===== src/rtl/mul16_share_arb_if.sv =====
// Requester/result bus of mul16_share_arb.
// master: the requester/consumer side. slave: the shared multiplier arbiter.
interface mul16_share_arb_if #(
  parameter int NREQ = 4,
  parameter int AW   = 12,
  parameter int IDW  = 2
);
  logic [NREQ-1:0]    req_valid;
  logic [NREQ*AW-1:0] req_a;
  logic [NREQ*16-1:0] req_b;
  logic [NREQ-1:0]    req_ready;
  logic               res_valid;
  logic [IDW-1:0]     res_id;
  logic [AW-1:0]      res_data;
  logic               res_ready;
  logic               busy;

  modport master (
    output req_valid, req_a, req_b, res_ready,
    input  req_ready, res_valid, res_id, res_data, busy
  );

  modport slave (
    input  req_valid, req_a, req_b, res_ready,
    output req_ready, res_valid, res_id, res_data, busy
  );
endinterface


===== src/rtl/mul16_share_arb.sv =====
// mul16_share_arb: one combinational 16x16 vedic multiplier shared round-robin
// between NREQ requesters scaling a signed AW-bit J by a Q1.15 coefficient.
// Sequence IDLE (grant) -> CALC (multiply) -> DONE (hold result until taken).
// Optional macro MUL_ROUND_EN: round-half-up before the FRAC shift instead of floor.

// Unsigned 16x16 multiplier, vertical-and-crosswise split into 8x8 partials.
module mul16_vedic (
  input  logic [15:0] a_i,
  input  logic [15:0] b_i,
  output logic [31:0] o_o
);
  logic [15:0] ll, lh, hl, hh;

  assign ll = 16'(a_i[7:0])  * 16'(b_i[7:0]);
  assign lh = 16'(a_i[7:0])  * 16'(b_i[15:8]);
  assign hl = 16'(a_i[15:8]) * 16'(b_i[7:0]);
  assign hh = 16'(a_i[15:8]) * 16'(b_i[15:8]);
  assign o_o = {hh, 16'h0000} + {8'h00, lh, 8'h00} + {8'h00, hl, 8'h00} + {16'h0000, ll};
endmodule

module mul16_share_arb #(
  parameter int NREQ = 4,
  parameter int AW   = 12,
  parameter int IDW  = 2,
  parameter int FRAC = 15
) (
  input  logic                clk,
  input  logic                rst_n,
  mul16_share_arb_if.slave    bus
);
  typedef enum logic [1:0] {IDLE, CALC, DONE} state_t;

  localparam logic signed [32:0] QMAX = (33'sd1 <<< (AW-1)) - 33'sd1;
  localparam logic signed [32:0] QMIN = -(33'sd1 <<< (AW-1));

  state_t           state_q, state_d;
  logic [IDW-1:0]   ptr_q, ptr_d;
  logic [IDW-1:0]   id_q, id_d;
  logic             sa_q, sa_d, sb_q, sb_d;
  logic [15:0]      ma_q, ma_d, mb_q, mb_d;
  logic signed [32:0] p_q, p_d;

  logic [NREQ-1:0]  gnt;
  logic [IDW-1:0]   gnt_id;
  logic             gnt_any;
  logic [AW-1:0]    sel_a, abs_a;
  logic [15:0]      sel_b, abs_b;
  logic [31:0]      prod;
  logic signed [32:0] prod_s, q;

  // Round-robin search starting just after the last granted requester.
  always_comb begin
    int idx;
    idx     = 0;
    gnt     = '0;
    gnt_id  = '0;
    gnt_any = 1'b0;
    for (int k = 1; k <= NREQ; k++) begin
      idx = int'(ptr_q) + k;
      if (idx >= NREQ) idx = idx - NREQ;
      if (!gnt_any && bus.req_valid[idx]) begin
        gnt_any     = 1'b1;
        gnt_id      = IDW'(idx);
        gnt[idx]    = 1'b1;
      end
    end
  end

  // Operand select and magnitude of the granted requester.
  always_comb begin
    sel_a = bus.req_a[gnt_id*AW +: AW];
    sel_b = bus.req_b[gnt_id*16 +: 16];
    abs_a = sel_a[AW-1] ? (~sel_a + 1'b1) : sel_a;
    abs_b = sel_b[15]   ? (~sel_b + 1'b1) : sel_b;
  end

  mul16_vedic u_mul (
    .a_i (ma_q),
    .b_i (mb_q),
    .o_o (prod)
  );

  assign prod_s = $signed({1'b0, prod});

  // State and operand registers.
  always_ff @(posedge clk) begin
    if (!rst_n) begin
      state_q <= IDLE;
      ptr_q   <= IDW'(NREQ-1);
      id_q    <= '0;
      sa_q    <= 1'b0;
      sb_q    <= 1'b0;
      ma_q    <= '0;
      mb_q    <= '0;
      p_q     <= '0;
    end else begin
      state_q <= state_d;
      ptr_q   <= ptr_d;
      id_q    <= id_d;
      sa_q    <= sa_d;
      sb_q    <= sb_d;
      ma_q    <= ma_d;
      mb_q    <= mb_d;
      p_q     <= p_d;
    end
  end

  // Next-state: grant in IDLE, signed product in CALC, hold in DONE.
  always_comb begin
    state_d = state_q;
    ptr_d   = ptr_q;
    id_d    = id_q;
    sa_d    = sa_q;
    sb_d    = sb_q;
    ma_d    = ma_q;
    mb_d    = mb_q;
    p_d     = p_q;
    case (state_q)
      IDLE: begin
        if (gnt_any) begin
          sa_d    = sel_a[AW-1];
          sb_d    = sel_b[15];
          ma_d    = 16'(abs_a);
          mb_d    = abs_b;
          id_d    = gnt_id;
          ptr_d   = gnt_id;
          state_d = CALC;
        end
      end
      CALC: begin
        // Magnitude product is unsigned, so a zero result stays 0 after negation.
        p_d = (sa_q ^ sb_q) ? -prod_s : prod_s;
`ifdef MUL_ROUND_EN
        p_d = p_d + (33'sd1 <<< (FRAC-1));
`endif
        state_d = DONE;
      end
      DONE: begin
        if (bus.res_ready) state_d = IDLE;
      end
      default: state_d = IDLE;
    endcase
  end

  // Floor shift then clamp to the AW-bit signed range.
  always_comb begin
    q = p_q >>> FRAC;
    if (q > QMAX)      bus.res_data = {1'b0, {(AW-1){1'b1}}};
    else if (q < QMIN) bus.res_data = {1'b1, {(AW-1){1'b0}}};
    else               bus.res_data = q[AW-1:0];
  end

  assign bus.req_ready = (rst_n && state_q == IDLE) ? gnt : '0;
  assign bus.res_valid = (state_q == DONE);
  assign bus.res_id    = id_q;
  assign bus.busy      = (state_q != IDLE);
endmodule


===== src/flat_wrapper.sv =====
// flat-port wrapper written by rule: the top's interface ports become plain ports
module mul16_share_arb_flat 
#(
  parameter int NREQ = 4,
  parameter int AW   = 12,
  parameter int IDW  = 2,
  parameter int FRAC = 15
)
  (clk, rst_n, bus_req_valid, bus_req_a, bus_req_b, bus_res_ready, bus_req_ready, bus_res_valid, bus_res_id, bus_res_data, bus_busy);
  mul16_share_arb_if #(.NREQ(NREQ), .AW(AW), .IDW(IDW)) bus_i ();
  input  logic clk;
  input  logic rst_n;
  input wire logic [$bits(bus_i.req_valid)-1:0] bus_req_valid;
  input wire logic [$bits(bus_i.req_a)-1:0] bus_req_a;
  input wire logic [$bits(bus_i.req_b)-1:0] bus_req_b;
  input wire logic [$bits(bus_i.res_ready)-1:0] bus_res_ready;
  output wire logic [$bits(bus_i.req_ready)-1:0] bus_req_ready;
  output wire logic [$bits(bus_i.res_valid)-1:0] bus_res_valid;
  output wire logic [$bits(bus_i.res_id)-1:0] bus_res_id;
  output wire logic [$bits(bus_i.res_data)-1:0] bus_res_data;
  output wire logic [$bits(bus_i.busy)-1:0] bus_busy;
  assign bus_i.req_valid = bus_req_valid;
  assign bus_i.req_a = bus_req_a;
  assign bus_i.req_b = bus_req_b;
  assign bus_i.res_ready = bus_res_ready;
  assign bus_req_ready = bus_i.req_ready;
  assign bus_res_valid = bus_i.res_valid;
  assign bus_res_id = bus_i.res_id;
  assign bus_res_data = bus_i.res_data;
  assign bus_busy = bus_i.busy;
  mul16_share_arb #(.NREQ(NREQ), .AW(AW), .IDW(IDW), .FRAC(FRAC)) u_core (.clk(clk), .rst_n(rst_n), .bus(bus_i));
endmodule

===== config.mk =====
export PLATFORM = asap7
export DESIGN_NAME = mul16_share_arb_flat
export DESIGN_NICKNAME = d
export VERILOG_FILES = /design/src/rtl/mul16_share_arb_if.sv /design/src/rtl/mul16_share_arb.sv /design/src/flat_wrapper.sv
export SDC_FILE = /design/constraint.sdc
export NUM_CORES = 1
export LEC_CHECK = 0
export BUFFER_PORTS_ARGS = -buffer_cell BUFx2_ASAP7_75t_R
export CAP_MARGIN = 10
export CORE_MARGIN = 3
export CORE_UTILIZATION = 52
export CORNER = BC
export CTS_BUF_LIST = BUFx16f_ASAP7_75t_R
export CTS_CLUSTER_DIAMETER = 25
export CTS_CLUSTER_SIZE = 8
export DETAILED_ROUTE_END_ITERATION = 12
export PLACE_DENSITY = 0.82
export SLEW_MARGIN = 20
export SYNTH_ARGS = -nofsm -noshare
export SYNTH_HDL_FRONTEND = slang
export SYNTH_SLANG_ARGS = --single-unit
export TNS_END_PERCENT = 30

===== constraint.sdc =====
# times in ps, capacitances in fF
create_clock -name clk -period 950 [get_ports clk]
set_clock_uncertainty 15 [all_clocks]
set_input_delay 190 -clock clk [delete_from_list [all_inputs] [get_ports clk]]
set_output_delay 190 -clock clk [all_outputs]
set_load 1 [all_outputs]

==> flow_summary.yaml <==
timing:
  fin_ws_ps: 82.2
  final_hold_viol_count: 0
  finalSetupViolations: 0
  rsz0062_at_grt: "false"
  tightest_slew_ps: 216
  fin_crit_sh_pct: 91.3
  timing.setup.tns_ps: 0
  post-route-min-period_ps: 868
  max_clock_freq_mhz: 1150
  finalMaxSlewViolations: 0
  slew_headroom_pct: 32.5
floorplan:
  fp.coreArea_um2: 345
  initial_core_util_pct: 53.5
  row_count: 68
  die-width_um: 24.8
  dieArea_um2: 617
  die_y_um: 24.8
  io_pins: 139
pwr:
  p_comb_share_pct: 83.9
  p_clk_share_pct: 6.1
  p_int_uw: 792
  p_leak_nw: 141
  seqPwrFrac_pct: 10.0
  p_per_area_nw_per_um2: 7530
  power_switching_uw: 678
  netSwitchingFraction_pct: 46.1
  vdd_drop_max_uv: 3680
synth:
  synth_top_flop_cell: "DFFHQNx1"
  synth_top_area_share_pct: 12.8
  syn_inst: 1651
  synthesis.area_um2: 184
  ys_top_cells_by_count: "NOR2x1, INVx1, XNOR2x2, FAx1, AND2x2"
  ys_ff_latch: 50
  syn-num-nets: 1886
  synth_area_leaders: "FAx1, XNOR2x2, NOR2x1"
  ys_seq_area_share_pct: 7.90
  yosys_warnings: 1
  yosysUniqueCellTypes: 47
  postSynthAreaPerCell_um2: 0.112
  yosysMostFrequentCell: "NOR2x1"
  yosys.area.top_type: "FAx1"
  ys_async_sr_fraction_pct: 0
setup_path:
  end_kind: "flip-flop"
  cp_max_fo: 8
  r2r_cells: 28
  cp_data_required_time_ps: 962
  r2r-start: "u_core.ma_q[1]$_SDFFE_PN0P_"
  crit_path_frequent_cell: "FAx1"
  path_class: "reg2reg"
  cp.arrival_ps: 880
  cp-startpoint: "u_core.ma_q[1]$_SDFFE_PN0P_"
  slowest_delay_ps: 76
  startpoint_type: "flip-flop"
  slowest_stage: "FAx1"
clock_tree:
  cts_buffer_depth: 2
  clkSinkCount: 50
  htree_levels: 2
  cts_resized: 0
  clock_latency_ps: 37
  cts.hold.buffers_added: 0
  cts_buffers: 5
  cts_tree: "done"
  postCtsSetupBuffers: 0
  root_buffer: "BUFx16f"
  clk_transition_reported_paths_ps: 17
placement:
  place_ws_ps: 80.5
  gp_congestion: 0.586
  place_inst: 1847
  portBuffers: 138
  placed_area_um2: 193
  hpwl_um: 3320
detailed_routing:
  dr_wl_m4_um: 707
  firstDrtPassIters: 5
  viasPerCell: 7.35
  wl_per_cell_um: 2.09
  routed-wl-m3_um: 1850
  drt-m2-wl_um: 1290
  drc: 0
  vias: 13632
  drtIter0Drc: 368
  ant_nets: 0
  wirelength_um: 3880
cells_and_area:
  drive_gt1_share_pct: 41.9
  stdcell_count: 1855
  nets: 1953
  final.fill_count: 1784
  synthToLayoutAreaGrowth_pct: 5.84
  final_area_um2: 195
  antenna_cells: 0
global_routing:
  grt_pass1_wl_um: 6190
  track_usage_pct: 7.47
  grt_max_degree: 63
  grt_pass1_vias: 12499
  grt_overflow: 0
hold_path:
  holdPathStages: 1
  worst_hold_path_type: "reg2reg"
  holdCritStartpoint: "u_core.bus.res_id[0]$_SDFFE_PN0P_"
job:
  cap_viol_max_count: 0
run_status:
  status: "finished clean"
[layout by cell type (no fill, tap or decap), types with 27 or more instances in the layout]
cell / netlist / final
AND2x2: 111 / 111
AO21x1: 79 / 79
BUFx2: 100 / 138
BUFx3: 4 / 27
DFFHQNx1: 50 / 50
FAx1: 116 / 116
INVx1: 204 / 204
MAJx2: 35 / 35
NAND2x1: 92 / 92
NOR2x1: 214 / 214
OA211x2: 61 / 61
OA21x2: 72 / 72
OR2x2: 52 / 52
OR3x1: 67 / 67
OR4x1: 32 / 32
XNOR2x2: 138 / 138
XOR2x2: 42 / 42
[cell type report]
cell class | instances | area (um^2) | share of cell area [%]
multi-input combinational | 1290 | 153 | 78.3
tap | 136 | 3.97 | 2.03
clock buffer | 5 | 1.60 | 0.821
timing repair buffer | 167 | 12.9 | 6.60
inverter | 204 | 8.92 | 4.57
sequential | 50 | 14.6 | 7.47
clock inverter | 3 | 0.350 | 0.179
[metal layers]
layer | global-route usage (%) | vias to the layer above | share of wire (%)
M1 | - | 5276 | -
M2 | 15.7 | 7511 | 33
M3 | 14.7 | 798 | 48
M4 | 5.39 | 47 | 18
M5 | 0.494 | 0 | 0.72
M6 | 0 | 0 | 0
M7 | 0 | - | 0
[stage by stage]
step	total power, mW	util [%]	hold slack, ps
after detailed placement	1.38	56.0	26.0
after global routing	1.53	56.6	27.3
final	1.47	56.6	26.1
after CTS	1.47	56.6	26.4
after floorplan	1.28	-	24.1
after global placement	1.37	55.9	26.1
[final timing paths]
| path | slack (ps) | endpoint |
|---|---|---|
| worst max register to register | 82 | u_core.p_q[25]$_SDFFE_PN0P_ |
| worst min-delay path | 26 | u_core.bus.res_id[0]$_SDFFE_PN0P_ |
| worst max-delay path | 82 | u_core.p_q[25]$_SDFFE_PN0P_ |
| worst min register to register | 26 | u_core.bus.res_id[0]$_SDFFE_PN0P_ |
[cell families (layout without fill, tap and decap cells)]
group | count (synthesis) | count (layout) | share of synthesized area (%)
AOI/OAI and AO/OA | 319 | 319 | 20.2
and+or+nand+nor | 637 | 637 | 31.4
DFF | 50 | 50 | 7.90
xor gates and xnor gates | 183 | 183 | 15.9
adders and majority gates | 151 | 151 | 15.3
buffers and inverters | 311 | 379 | 9.26
[worst max-delay path: cells and delay by family, from the launching register on]
family | cells | cell delay [ps]
compound gates | 9 | 235
xor+xnor | 2 | 61
fa+ha+maj | 7 | 296
buf+inv | 6 | 78
flops | 1 | 60
simple gates | 4 | 109
[flip-flops by register name (all words and copies together) (netlist names)]
| name | flops |
|---|---|
| u_core.ma_q | 12 |
| u_core.bus.res_id | 2 |
| u_core.state_q | 2 |
| u_core.mb_q | 16 |
| u_core.p_q | 14 |
| u_core.ptr_q | 2 |
| u_core.sa_q | 1 |
| u_core.sb_q | 1 |
[power groups by stage]
stage          registers (mW)  logic (mW)  clock network, mW
2_1_floorplan           0.127        1.15                  0
3_3_place_gp            0.149        1.22                  0
3_5_place_dp            0.150        1.23                  0
4_1_cts                 0.147        1.24             0.0895
5_1_grt                 0.149        1.29             0.0918
6_report                0.148        1.23             0.0891
Note: power is estimated with default switching activity, not from simulation.
